--- src/rtl/score_keeper_if.sv ---
// Event/score bundle between the board engine and game control (master) and score_keeper (slave).
interface score_keeper_if;
  logic        clr;
  logic        clear_valid;
  logic [2:0]  clear_lines;
  logic [15:0] score;
  logic        score_inc;
  logic [7:0]  lines_total;
  logic [3:0]  level;
  logic [3:0]  combo;
  logic        busy;
  logic        drop_err;

  modport master (
    output clr, clear_valid, clear_lines,
    input  score, score_inc, lines_total, level, combo, busy, drop_err
  );

  modport slave (
    input  clr, clear_valid, clear_lines,
    output score, score_inc, lines_total, level, combo, busy, drop_err
  );
endinterface

--- src/rtl/score_keeper.sv ---
// Score keeper: digit-serial BCD scoring of line-clear events with a one-deep pending slot.
// Optional combo bonus is enabled by defining SCORE_COMBO_EN.
module score_keeper #(
  parameter logic [7:0] PTS1        = 8'h01,
  parameter logic [7:0] PTS2        = 8'h03,
  parameter logic [7:0] PTS3        = 8'h05,
  parameter logic [7:0] PTS4        = 8'h08,
  parameter int         COMBO_MAX   = 9,
  parameter int         LEVEL_LINES = 10
) (
  input  logic          clk,
  input  logic          reset,
  score_keeper_if.slave bus
);

  typedef enum logic [1:0] {IDLE, ADD, COMMIT} state_e;

  localparam logic [7:0] LevelDiv = 8'(LEVEL_LINES);

  // The combo bonus is a single BCD digit and the level divider must fit the line counter.
  if (COMBO_MAX < 0 || COMBO_MAX > 9 || LEVEL_LINES < 1 || LEVEL_LINES > 255) begin : g_bad_params
    $error("score_keeper: COMBO_MAX must be 0..9 and LEVEL_LINES 1..255");
  end

  state_e          state_q;
  logic [15:0]     score_q;
  logic [3:0][3:0] work_q;
  logic [7:0]      addend_q;
  logic [1:0]      digit_q;
  logic            carry_q;
  logic            pend_valid_q;
  logic [2:0]      pend_lines_q;
  logic [7:0]      lines_q;
  logic [3:0]      level_q;
  logic            score_inc_q;
  logic            drop_err_q;

  logic            take_pend_d;
  logic            take_new_d;
  logic            accept_d;
  logic            store_new_d;
  logic            drop_d;
  logic            pend_valid_d;
  logic [2:0]      acc_raw_d;
  logic [2:0]      acc_n_d;
  logic [7:0]      pts_d;
  logic [7:0]      addend_d;
  logic [8:0]      lines_sum_d;
  logic [7:0]      lines_d;
  logic [7:0]      level_quot_d;
  logic [3:0]      level_d;
  logic [3:0]      add_digit_d;
  logic [4:0]      wk_d;
  logic [3:0]      digit_d;
  logic            carry_d;

`ifdef SCORE_COMBO_EN
  localparam logic [3:0] ComboCap = 4'(COMBO_MAX);

  logic [3:0] combo_q;
  logic [3:0] combo_d;

  function automatic logic [7:0] bcd_bonus(input logic [7:0] pts, input logic [3:0] bonus);
    logic [4:0] lo;
    logic [4:0] hi;
    lo = {1'b0, pts[3:0]} + {1'b0, bonus};
    hi = {1'b0, pts[7:4]};
    if (lo > 5'd9) begin
      lo = lo - 5'd10;
      hi = hi + 5'd1;
    end
    if (hi > 5'd9) begin
      return 8'h99;
    end
    return {hi[3:0], lo[3:0]};
  endfunction
`endif

  // Intake arbitration: a waiting event beats a new one, which then takes its place in the slot.
  always_comb begin
    take_pend_d  = (state_q == IDLE) && pend_valid_q;
    take_new_d   = (state_q == IDLE) && !pend_valid_q && bus.clear_valid;
    accept_d     = take_pend_d || take_new_d;
    store_new_d  = bus.clear_valid && !take_new_d && (!pend_valid_q || take_pend_d);
    drop_d       = bus.clear_valid && pend_valid_q && !take_pend_d;
    pend_valid_d = (pend_valid_q && !take_pend_d) || store_new_d;

    acc_raw_d = take_pend_d ? pend_lines_q : bus.clear_lines;
    acc_n_d   = (acc_raw_d > 3'd4) ? 3'd4 : acc_raw_d;

    case (acc_n_d)
      3'd1:    pts_d = PTS1;
      3'd2:    pts_d = PTS2;
      3'd3:    pts_d = PTS3;
      default: pts_d = PTS4;
    endcase

`ifdef SCORE_COMBO_EN
    addend_d = bcd_bonus(pts_d, combo_q);
    combo_d  = (combo_q >= ComboCap) ? ComboCap : combo_q + 4'd1;
`else
    addend_d = pts_d;
`endif

    lines_sum_d  = {1'b0, lines_q} + {6'd0, acc_n_d};
    lines_d      = lines_sum_d[8] ? 8'hFF : lines_sum_d[7:0];
    level_quot_d = lines_d / LevelDiv;
    level_d      = (level_quot_d > 8'd15) ? 4'd15 : level_quot_d[3:0];
  end

  // One BCD digit of work + addend per ADD cycle; the addend only has two digits.
  always_comb begin
    case (digit_q)
      2'd0:    add_digit_d = addend_q[3:0];
      2'd1:    add_digit_d = addend_q[7:4];
      default: add_digit_d = 4'd0;
    endcase
    wk_d    = {1'b0, work_q[digit_q]} + {1'b0, add_digit_d} + {4'd0, carry_q};
    carry_d = (wk_d > 5'd9);
    digit_d = carry_d ? 4'(wk_d - 5'd10) : wk_d[3:0];
  end

  always_ff @(posedge clk or posedge reset) begin
    if (reset) begin
      state_q      <= IDLE;
      score_q      <= 16'h0000;
      work_q       <= 16'h0000;
      addend_q     <= 8'h00;
      digit_q      <= 2'd0;
      carry_q      <= 1'b0;
      pend_valid_q <= 1'b0;
      pend_lines_q <= 3'd0;
      lines_q      <= 8'd0;
      level_q      <= 4'd0;
      score_inc_q  <= 1'b0;
      drop_err_q   <= 1'b0;
`ifdef SCORE_COMBO_EN
      combo_q      <= 4'd0;
`endif
    end else if (bus.clr) begin
      state_q      <= IDLE;
      score_q      <= 16'h0000;
      work_q       <= 16'h0000;
      addend_q     <= 8'h00;
      digit_q      <= 2'd0;
      carry_q      <= 1'b0;
      pend_valid_q <= 1'b0;
      pend_lines_q <= 3'd0;
      lines_q      <= 8'd0;
      level_q      <= 4'd0;
      score_inc_q  <= 1'b0;
      drop_err_q   <= 1'b0;
`ifdef SCORE_COMBO_EN
      combo_q      <= 4'd0;
`endif
    end else begin
      score_inc_q  <= 1'b0;
      pend_valid_q <= pend_valid_d;
      if (store_new_d) begin
        pend_lines_q <= bus.clear_lines;
      end
      if (drop_d) begin
        drop_err_q <= 1'b1;
      end

      case (state_q)
        IDLE: begin
          if (accept_d) begin
            if (acc_n_d == 3'd0) begin
`ifdef SCORE_COMBO_EN
              combo_q <= 4'd0;
`endif
            end else begin
              addend_q <= addend_d;
              lines_q  <= lines_d;
              level_q  <= level_d;
              work_q   <= score_q;
              digit_q  <= 2'd0;
              carry_q  <= 1'b0;
              state_q  <= ADD;
`ifdef SCORE_COMBO_EN
              combo_q  <= combo_d;
`endif
            end
          end
        end

        ADD: begin
          work_q[digit_q] <= digit_d;
          carry_q         <= carry_d;
          digit_q         <= digit_q + 2'd1;
          // A carry out of the top digit means the score overflowed: pin it at 9999.
          if (digit_q == 2'd3) begin
            state_q <= COMMIT;
            if (carry_d) begin
              work_q <= 16'h9999;
            end
          end
        end

        COMMIT: begin
          score_q     <= work_q;
          score_inc_q <= 1'b1;
          state_q     <= IDLE;
        end

        default: state_q <= IDLE;
      endcase
    end
  end

  assign bus.score       = score_q;
  assign bus.score_inc   = score_inc_q;
  assign bus.lines_total = lines_q;
  assign bus.level       = level_q;
  assign bus.busy        = (state_q != IDLE) || pend_valid_q;
  assign bus.drop_err    = drop_err_q;
`ifdef SCORE_COMBO_EN
  assign bus.combo       = combo_q;
`else
  assign bus.combo       = 4'd0;
`endif

endmodule

--- src/flat_wrapper.sv ---
// flat-port wrapper written by rule: the top's interface ports become plain ports
module score_keeper_flat 
#(
  parameter logic [7:0] PTS1        = 8'h01,
  parameter logic [7:0] PTS2        = 8'h03,
  parameter logic [7:0] PTS3        = 8'h05,
  parameter logic [7:0] PTS4        = 8'h08,
  parameter int         COMBO_MAX   = 9,
  parameter int         LEVEL_LINES = 10
)
  (clk, reset, bus_clr, bus_clear_valid, bus_clear_lines, bus_score, bus_score_inc, bus_lines_total, bus_level, bus_combo, bus_busy, bus_drop_err);
  score_keeper_if bus_i ();
  input  logic clk;
  input  logic reset;
  input wire logic [$bits(bus_i.clr)-1:0] bus_clr;
  input wire logic [$bits(bus_i.clear_valid)-1:0] bus_clear_valid;
  input wire logic [$bits(bus_i.clear_lines)-1:0] bus_clear_lines;
  output wire logic [$bits(bus_i.score)-1:0] bus_score;
  output wire logic [$bits(bus_i.score_inc)-1:0] bus_score_inc;
  output wire logic [$bits(bus_i.lines_total)-1:0] bus_lines_total;
  output wire logic [$bits(bus_i.level)-1:0] bus_level;
  output wire logic [$bits(bus_i.combo)-1:0] bus_combo;
  output wire logic [$bits(bus_i.busy)-1:0] bus_busy;
  output wire logic [$bits(bus_i.drop_err)-1:0] bus_drop_err;
  assign bus_i.clr = bus_clr;
  assign bus_i.clear_valid = bus_clear_valid;
  assign bus_i.clear_lines = bus_clear_lines;
  assign bus_score = bus_i.score;
  assign bus_score_inc = bus_i.score_inc;
  assign bus_lines_total = bus_i.lines_total;
  assign bus_level = bus_i.level;
  assign bus_combo = bus_i.combo;
  assign bus_busy = bus_i.busy;
  assign bus_drop_err = bus_i.drop_err;
  score_keeper #(.PTS1(PTS1), .PTS2(PTS2), .PTS3(PTS3), .PTS4(PTS4), .COMBO_MAX(COMBO_MAX), .LEVEL_LINES(LEVEL_LINES)) u_core (.clk(clk), .reset(reset), .bus(bus_i));
endmodule
--- config.mk ---
export PLATFORM = asap7
export DESIGN_NAME = score_keeper_flat
export DESIGN_NICKNAME = d
export VERILOG_FILES = /design/src/rtl/score_keeper_if.sv /design/src/rtl/score_keeper.sv /design/src/flat_wrapper.sv
export SDC_FILE = /design/constraint.sdc
export NUM_CORES = 1
export LEC_CHECK = 0
export BUFFER_PORTS_ARGS = -buffer_cell BUFx2_ASAP7_75t_R
export CORE_AREA = 1 1 13.1 13.3
export CORNER = TC
export CTS_CLUSTER_DIAMETER = 50
export DETAILED_ROUTE_END_ITERATION = 7
export DIE_AREA = 0 0 14.1 14.3
export GPL_ROUTABILITY_DRIVEN = 0
export MAX_ROUTING_LAYER = M5
export SLEW_MARGIN = 20
export SYNTH_ARGS = -nofsm -noshare
export SYNTH_HDL_FRONTEND = slang
export SYNTH_SLANG_ARGS = --single-unit
--- constraint.sdc ---
# times in ps, capacitances in fF
create_clock -name clk -period 1209 [get_ports clk]
set_input_delay 241.8 -clock clk [delete_from_list [all_inputs] [get_ports clk]]
set_output_delay 241.8 -clock clk [all_outputs]
set_load 2 [all_outputs]
# Word level (Yosys, flattened, before mapping)
# Index checks and enable logic that the tools add are counted.
# word_totals
input_bits	7
register_bits	63
out_inout_bits	35
# op_classes
mux	52
magnitude_cmp	5
n_addsub	5
reduce_logical	29
n_eq_ne	11
div_mod_pow	1
# ops
op	count
two-way mux 16 bit	7
two-way mux 8 bit	9
two-way mux 4 bit	8
case mux 16 bit (2 select lines)	1
bitwise mux 16 bit	1
two-way mux 2 bit	7
two-way mux 3 bit	4
case mux 4 bit (3 select lines)	1
nonzero test 2 bit	6
adder 8 x 3 -> 9 bit	1
logical AND 1 bit	9
AND reduction 3 bit	3
binary-select mux 4 bit (select 2 bit)	1
demux 4 bit (select 2 bit)	1
divider 8 x 4 -> 8 bit, second input constant	1
greater-than comparator 8 x 4 -> 1 bit, second input constant	1
two-way mux 1 bit	8
case mux 2 bit (2 select lines)	2
case mux 4 bit (2 select lines)	1
== test 3 x 2 -> 1 bit, second input constant	2
inequality test 3 x 2 -> 1 bit, second input constant	2
adder 4 x 4 -> 5 bit	1
adder 5 x 1 -> 5 bit	1
greater-than comparator 5 x 4 -> 1 bit, second input constant	1
other kinds (16)	24

# Longest topological paths before layout
# Gate-level depths: netlist (run 1).
# depth
depth_word	14
depth_mapped	18

# Worst setup path after synthesis (run 1)
# No wires, ideal clock.
# synth_timing
path_type	input port to flip-flop
from	in bus_clear_lines[2]
to	reg u_core.level_q[1] (netlist: u_core.bus.level[1])
stages	15
t_arrival_ps	654.7
setup_slack_ps	545.9
setup_time_ps	8.4
path_cell_list	OAI21x1 NAND2x1 OR3x1 FAx1 INVx1 OA211x2 OAI21x1 NAND3x1 OR3x1 AO32x1 BUFx6f OA31x2 AO221x1 AO221x1 AO22x2
# synth_between
elab_chain_cells	12
elab_cells_between_ends	15
classes_between	add/sub (1); div (1); order compare (2); eq/ne (1); mux (8); reduce/logical (2)
# synth_rtl
item	line_no	source
start: declaration	flat_wrapper.sv:17	input wire logic [$bits(bus_i.clear_lines)-1:0] bus_clear_lines;
two-way mux 3 bit *	score_keeper.sv:88	acc_raw_d = take_pend_d ? pend_lines_q : bus.clear_lines;
greater-than comparator 3 bit	score_keeper.sv:89	acc_n_d = (acc_raw_d > 3'd4) ? 3'd4 : acc_raw_d;
two-way mux 3 bit *	score_keeper.sv:89	
adder 8 x 3 -> 9 bit	score_keeper.sv:105	lines_sum_d = {1'b0, lines_q} + {6'd0, acc_n_d};
two-way mux 8 bit	score_keeper.sv:106	lines_d = lines_sum_d[8] ? 8'hFF : lines_sum_d[7:0];
divider 8 x 4 -> 8 bit	score_keeper.sv:107	level_quot_d = lines_d / LevelDiv;
greater-than comparator 8 x 4 -> 1 bit	score_keeper.sv:108	level_d = (level_quot_d > 8'd15) ? 4'd15 : level_quot_d[3:0];
two-way mux 4 bit	score_keeper.sv:108	
two-way mux 4 bit	score_keeper.sv:169	if (acc_n_d == 3'd0) begin
two-way mux 4 bit	score_keeper.sv:168	if (accept_d) begin
two-way mux 4 bit	score_keeper.sv:166	case (state_q)
two-way mux 4 bit	score_keeper.sv:140	end else if (bus.clr) begin
end signal: assignment	score_keeper.sv:176	level_q <= level_d;
end: declaration	score_keeper.sv:34	logic [3:0] level_q;
# Mark *: on every way between the ends. The rest lies on a longest branch, timed or not. The select of a mux whose other input is x is not followed.
# A chain may end at the register's enable or synchronous reset.

# Final worst setup path (run 1)
# Same ends and word-level chain as after synthesis.

==> metrics.md, run 1 <==
| Metric | Value |
|---|---|
| Ys flop type | `DFFASRHQNx1` |
| Finished layout cell area | `slightly above 70 um2` |
| Critical path launch point | `bus_clear_lines[2]` |
| Area post-placement | `around 70 um2` |
| # resized after CTS | `0` |
| CP Buf/Inv Count | `2` |
| Worst path max stage delay | `~59 ps` |
| Most frequent cell after synthesis | `DFFASRHQNx1` |
| Startpoint types | `input port` |
| Synth Instances | `470` |
| Vias | `roughly 4700` |
| Top post-synthesis cells by area | `DFFASRHQNx1 35%, AO21x1 5.4%, AND2x2 4.4%` |
| IO Count | `42` |
| DP HPWL | `around 970 um` |
| Max-cap violation count | `0` |
| Yosys cell types | `40` |
| Post-Route WL | `between 1 and 1.5 mm` |
| Final #Nets | `~560` |
| Vias in the first global route | `roughly 4400` |
| Synth top area share | `roughly a third` |
| DIE AREA | `approximately 200 um2` |
| Final Max Slew Viols | `0` |
| Reg-to-reg setup timing slack | `roughly 570 ps` |
| Final setup fails | `0` |
| Setup bufs post-CTS | `0` |
| Slew at the pin closest to its max-slew limit | `approximately 220 ps` |
| Skew-Pair Late Insertion Delay | `63 ps` |
| Hold Slack | `between 50 and 60 ps` |
| CP arrival | `727 ps` |
| Seq cells post-synth | `59` |
| TritonCTS clock tree | `built` |
| Cell taking the most area after synthesis | `DFFASRHQNx1` |
| Clock sink total | `between 50 and 60` |
| GR Overflow Total | `0` |
| Tmin final | `about 670 ps` |
| Worst Hold Class | `reg2reg` |
| Gate power share | `33.4%` |
| First-pass GRT wire length | `roughly 2.2 mm` |
| Number of diodes | `0` |
| Clk pwr share | `between 30% and 40%` |
| Asr flop ratio synth | `100%` |
| Drt pass-1 iters | `4` |
| Fin crit share | `around 56%` |
| P_sw | `around 55 uW` |
| Sequential share of the synthesized area | `35.1%` |
| RSZ-0062 raised after global routing | `no` |
| Row Count | `45` |
| Switching portion of total power | `about two fifths` |
| Hold wc startpoint | `u_core.bus.score[5]` |
| Peak supply drop | `slightly above 0.6 mV` |
| Flop pwr share | `approximately a third` |
| Cell family with most CP delay | `compound AO/OA/AOI/OAI gates` |
| GRT Total Usage | `a little over a tenth` |
| Mean Syn Cell Area | `0.136 um2` |
| Cell Count, Final, Fillers Out | `around 640` |
| H-tree depth | `3` |
| Outcome | `completed` |
| Drt first-iter violations | `approximately 180` |
| Initial Utilization | `between 40% and 50%` |
| CP Max Fanout | `9` |
| Crit Path Class | `in2reg` |
| Setup TNS | `0 ps` |
| Die H | `between 10 and 15 um` |
| Max_slew headroom | `between 30% and 40%` |
| Synth Warn # | `1` |
| Number of port buffers | `37` |
| Nature of the critical path endpoint | `flip-flop` |
| Crit-path slowest cell | `AO32x1` |
| Post-route ant nets | `0` |
| Leak pwr | `0.0535 uW` |
| Share of layout cells above drive strength 1 | `between 20% and 30%` |
| Clock slew at reported path FFs | `between 20 and 25 ps` |
| Pwr per Cell Area | `~1900 nW/um2` |
| Mapped cell area | `63.7 um2` |
| Hold Fails Final Rpt | `0` |
| Area Overhead vs Synth | `11.3%` |
| Worst-path cell chain | `BUFx2 > OAI21x1 > NAND2x1 > OR3x1 > FAx1 > INVx1 > OA211x2 > OAI21x1 > NAND3x1 > OR3x1 > AO32x1 > OA31x2 > AO221x1 > AO221x1 > AO22x2` |
| Fmax | `roughly 1500 MHz` |
| Clock root buffer | `BUFx4` |
| Origin of the critical flop-to-flop path | `u_core.digit_q[1]` |
| Required @ worst endpoint | `about 1300 ps` |
| Clock tree buffer depth | `2` |
| Setup Skew | `3.59 ps` |
| DP Cell Count | `about 630` |
| Leading post-synthesis cells by instance count | `59 x DFFASRHQNx1, 56 x INVx1, 39 x AO21x1` |
| Chip Width | `about 14 um` |
| Largest net degree at the start of global routing | `60` |
| DR WL/cell | `around 2.1 um` |
| Final core utilization | `48.5%` |
| CTS Hold Bufs | `0` |
| Core area | `146 um2` |
| Total CTS buffers | `9` |
| Vias per cell | `between 7 and 8` |
| Drt drc | `0` |
| P_int | `a little over 80 uW` |
cell usage in the layout, fill, tap and decap left out, drive strengths merged:
cell type,netlist,routed
AND2,32,32
AND3,21,21
AND4,4,4
AND5,1,1
AO21,39,39
AO211,4,4
AO22,7,7
AO221,11,11
AO31,2,2
AO32,6,6
AOI21,10,10
AOI211,4,4
AOI22,8,8
AOI221,1,1
BUF,31,51
DFFASRHQN,59,59
FA,5,5
INV,56,59
MAJ,2,2
NAND2,26,26
NAND3,6,6
NOR2,5,5
NOR3,1,1
OA21,12,12
OA211,19,19
OA22,4,4
OA31,3,3
OAI21,23,23
OAI22,19,19
OR2,13,13
OR3,26,26
OR4,5,5
TIEHI,1,59
TIELO,1,4
XNOR2,3,3
worst paths after layout:
check / end / cells after the start
setup / recovery: u_core.bus.level[1] / 15
hold / removal: u_core.bus.score[5] / 1
setup reg to reg: u_core.work_q[7] / 13
hold reg to reg: u_core.bus.score[5] / 1
max in group asynchronous: u_core.bus.lines_total[0] / 3
min in group asynchronous: u_core.bus.score_inc / 3
metrics by stage:
| stage | setup slack, ps | power (uW) |
|---|---|---|
| 6_report | 538 | 137 |
| 5_1_grt | 527 | 143 |
| 4_1_cts | 544 | 138 |
| 3_5_place_dp | 477 | 91.8 |
| 2_1_floorplan | 546 | 86.9 |
| 3_3_place_gp | 486 | 91.5 |
power groups by stage:
stage	registers, uW	logic, uW	clock network (uW)
floorplan	44.1	42.9	0
CTS	44.8	46.0	47.5
finish	44.8	45.9	46.7
detailed placement	45.9	45.9	0
global placement	45.9	45.6	0
global route	45.2	48.5	49.8
worst reg2reg max path: stages, from the launching register on:
cell and delay, ps:
DFFASRHQNx1 120, INVx1 76, OAI21x1 18, AO21x1 30, FAx1 33, FAx1 34, FAx1 29, INVx1 18
FAx1 85, OA21x2 48, OA21x2 37, OA211x2 45, AO221x1 34, AOI22x1 16
per-layer routing:
layer / GRT usage (%) / routed length [um] / up-vias
M6: - / 0 / 0
M1: - / - / 1764
M3: 17.1 / 682 / 263
M4: 1.68 / 105 / 31
M7: - / 0 / -
M5: 2.26 / 25 / 0
M2: 19.8 / 526 / 2640
sequential cells by signal, indices dropped and copies added, names as in the netlist:
register and flops:
u_core.work_q 16, u_core.addend_q 4, u_core.pend_valid_q 1, u_core.bus.lines_total 8
u_core.digit_q 2, u_core.bus.score_inc 1, u_core.bus.score 16, u_core.bus.drop_err 1
u_core.pend_lines_q 3, u_core.state_q 2, u_core.bus.level 4, u_core.carry_q 1
layout make-up:
type                            instances  area (um2)
Tie cell                               63        2.76
Clock buffer                           13        1.57
Sequential cell                        59        22.4
Multi-Input combinational cell        322        36.2
Clock inverter                          3       0.219
Inverter                               56        2.46
Fill cell                             800        75.3
Timing Repair Buffer                   38        2.78
Tap cell                               90        2.62
cells by family (layout without fill, tap and decap cells):
| family | after synthesis | in the layout | share of synthesized area (%) |
|---|---|---|---|
| and+or+nand+nor | 140 | 140 | 20.4 |
| other | 2 | 63 | 0.137 |
| DFF | 59 | 59 | 35.1 |
| adders and majority gates | 7 | 7 | 2.01 |
| AOI/OAI and AO/OA | 172 | 172 | 33.6 |
| buffers and inverters | 87 | 110 | 8.03 |
| xor gates and xnor gates | 3 | 3 | 0.755 |
Note: power is estimated with default switching activity, not from simulation.
==> run 2, diff against run 1 <==
clock period = 620 ps   (was 1209 ps; I/O delays follow)
==> run 2 against run 1 <==
Net effect: global-route usage shrank 0.11 points; critical endpoint unchanged; largest cell class unchanged; clock skew up 0.99 ps; register-to-register slack got worse by 530 ps.
==> metrics.md, run 2 (same netlist as run 1, synthesis figures left out) <==
| Metric | Value |
|---|---|
| Outcome | `completed` |
| CTS Hold Bufs | `0 (unchanged)` |
| Post-route ant nets | `0 (unchanged)` |
| Tmin final | `roughly 590 ps` |
| Number of diodes | `0 (unchanged)` |
| Die H | `14.3 um (unchanged)` |
| Drt pass-1 iters | `4 (unchanged)` |
| Clk pwr share | `37.2% (+3.2 points)` |
| Clock tree buffer depth | `2 (unchanged)` |
| CP arrival | `642 ps (-85 ps)` |
| H-tree depth | `3 (unchanged)` |
| Max-cap violation count | `0 (unchanged)` |
| Skew-Pair Late Insertion Delay | `63 ps (about the same)` |
| Max_slew headroom | `30.7% (+0.60 points)` |
| Number of port buffers | `37 (unchanged)` |
| RSZ-0062 raised after global routing | `no` |
| Setup bufs post-CTS | `0 (unchanged)` |
| Total CTS buffers | `9 (unchanged)` |
| # resized after CTS | `0 (unchanged)` |
| DIE AREA | `202 um2 (unchanged)` |
| Core area | `146 um2 (unchanged)` |
| P_int | `179 uW (+120%)` |
| P_sw | `106 uW (+95%)` |
| Fmax | `1710 MHz` |
| Final core utilization | `49.2% (+0.74 points)` |
| Chip Width | `14.1 um (unchanged)` |
| Vias in the first global route | `4364 (+0.16%)` |
| Setup TNS | `0 ps (unchanged)` |
| First-pass GRT wire length | `2.19 mm (-0.32%)` |
| Required @ worst endpoint | `677 ps (-589 ps)` |
| Finished layout cell area | `72.0 um2 (+1.5%)` |
| Switching portion of total power | `37.3% (-2.5 points)` |
| Setup Skew | `4.58 ps (+0.986 ps)` |
| Pwr per Cell Area | `3960 nW/um2 (+100%)` |
| DP HPWL | `998 um (+2.5%)` |
| Clock sink total | `59 (unchanged)` |
| Flop pwr share | `30.2% (-2.4 points)` |
| Peak supply drop | `1.22 mV (+100%)` |
| Initial Utilization | `43.6% (unchanged)` |
| IO Count | `42 (unchanged)` |
| Nature of the critical path endpoint | `flip-flop` |
| DR WL/cell | `2.05 um (-1.2%)` |
| # fillers | `791 (-1.1%)` |
| GR Overflow Total | `0 (unchanged)` |
| CP Max Fanout | `11 (+2)` |
| Fin crit share | `a little over nine tenths` |
| Most frequent cells in the layout | `59 x DFFASRHQNx1, 59 x TIEHIx1, 55 x INVx1` |
| Area Overhead vs Synth | `13.0%` |
| Drt drc | `0 (unchanged)` |
| GRT Total Usage | `10.8% (-0.11 points)` |
| Slew at the pin closest to its max-slew limit | `222 ps (-1.92 ps)` |
| Vias | `4763 (+1.4%)` |
| Clock root buffer | `BUFx4` |
| Largest net degree at the start of global routing | `60 (unchanged)` |
| Final setup fails | `0 (unchanged)` |
| Startpoint types | `flip-flop` |
| Worst Hold Class | `reg2reg` |
| Leak pwr | `0.0556 uW (+3.8%)` |
| Crit Path Class | `reg2reg` |
| Vias per cell | `7.31 (+0.14%)` |
| TritonCTS clock tree | `built` |
| Hold Fails Final Rpt | `0 (unchanged)` |
| Area post-placement | `69.9 um2 (+1.0%)` |
| Post-Route WL | `1.34 mm (unchanged)` |
| Row Count | `45 (unchanged)` |
| Share of layout cells above drive strength 1 | `28.5% (+1.0 points)` |
| Drt first-iter violations | `95 (-47%)` |
| Final #Nets | `569 (+1.4%)` |
| Final Max Slew Viols | `0 (unchanged)` |
| Gate power share | `32.6% (-0.8 points)` |
| Clock slew at reported path FFs | `20 ps (about the same)` |
-- run 2: final cells by class --
class                   count  area (um2)  share of cell area [%]
flip-flops and latches     59        22.4                    31.0
clock buffers              15        2.08                    2.89
well taps                  90        2.62                    3.64
tie cells                  63        2.76                    3.83
repair buffers             46        3.48                    4.84
multi-input cells         322        36.2                    50.2
inverters                  56        2.46                    3.42
clock inverters             1      0.0875                   0.121
-- run 2: power groups by stage --
stage / Combinational, uW / Sequential (uW) / Clock, uW
detailed placement: 92.4 / 88.3 / 0
finish: 92.9 / 86.2 / 106
global route: 97.6 / 86.8 / 112
floorplan: 83.6 / 85.9 / 0
CTS: 92.7 / 86.3 / 108
global placement: 92.0 / 88.2 / 0
-- run 2: critical path, cell delays in order (launching register included) --
cell         delay, ps
DFFASRHQNx1         78
NAND2x2             42
OR3x1               35
NAND2x1             24
OR3x1               39
FAx1                31
INVx1               19
OA211x2             36
OAI21x1             21
NAND3x1             24
OR3x1               40
AO32x1              52
OA31x2              43
AO221x1             34
AO221x1             32
AO22x2              26
-- run 2: path summary, 6_finish.rpt --
path,depth (start not counted),endpoint,slack [ps],startpoint
max,15,u_core.bus.level[1],34,u_core.state_q[0]
min,1,u_core.addend_q[1],56,u_core.addend_q[1]
max reg2reg,15,u_core.bus.level[1],34,u_core.state_q[0]
min reg2reg,1,u_core.addend_q[1],56,u_core.addend_q[1]
max in group asynchronous,3,u_core.pend_lines_q[1],461,reset
min in group asynchronous,3,u_core.bus.score_inc,113,reset
-- run 2: through the flow --
stage / std cells / setup slack [ps] / hold WS, ps / power, uW
2_1_floorplan: 531 / 65.7 / 54.1 / 169
3_3_place_gp: 636 / 39.8 / 56.7 / 180
3_5_place_dp: 636 / 31.5 / 57.0 / 181
4_1_cts: 652 / 38.5 / 56.5 / 287
5_1_grt: 652 / 17.7 / 58.4 / 297
6_report: 652 / 34.2 / 56.1 / 285
-- run 2: metal layers --
layer / GRT usage, % / wire (um)
M2: 19.8 / 553
M3: 16.7 / 672
M4: 1.78 / 86
M5: 2.16 / 26
M6: - / 0
M7: - / 0
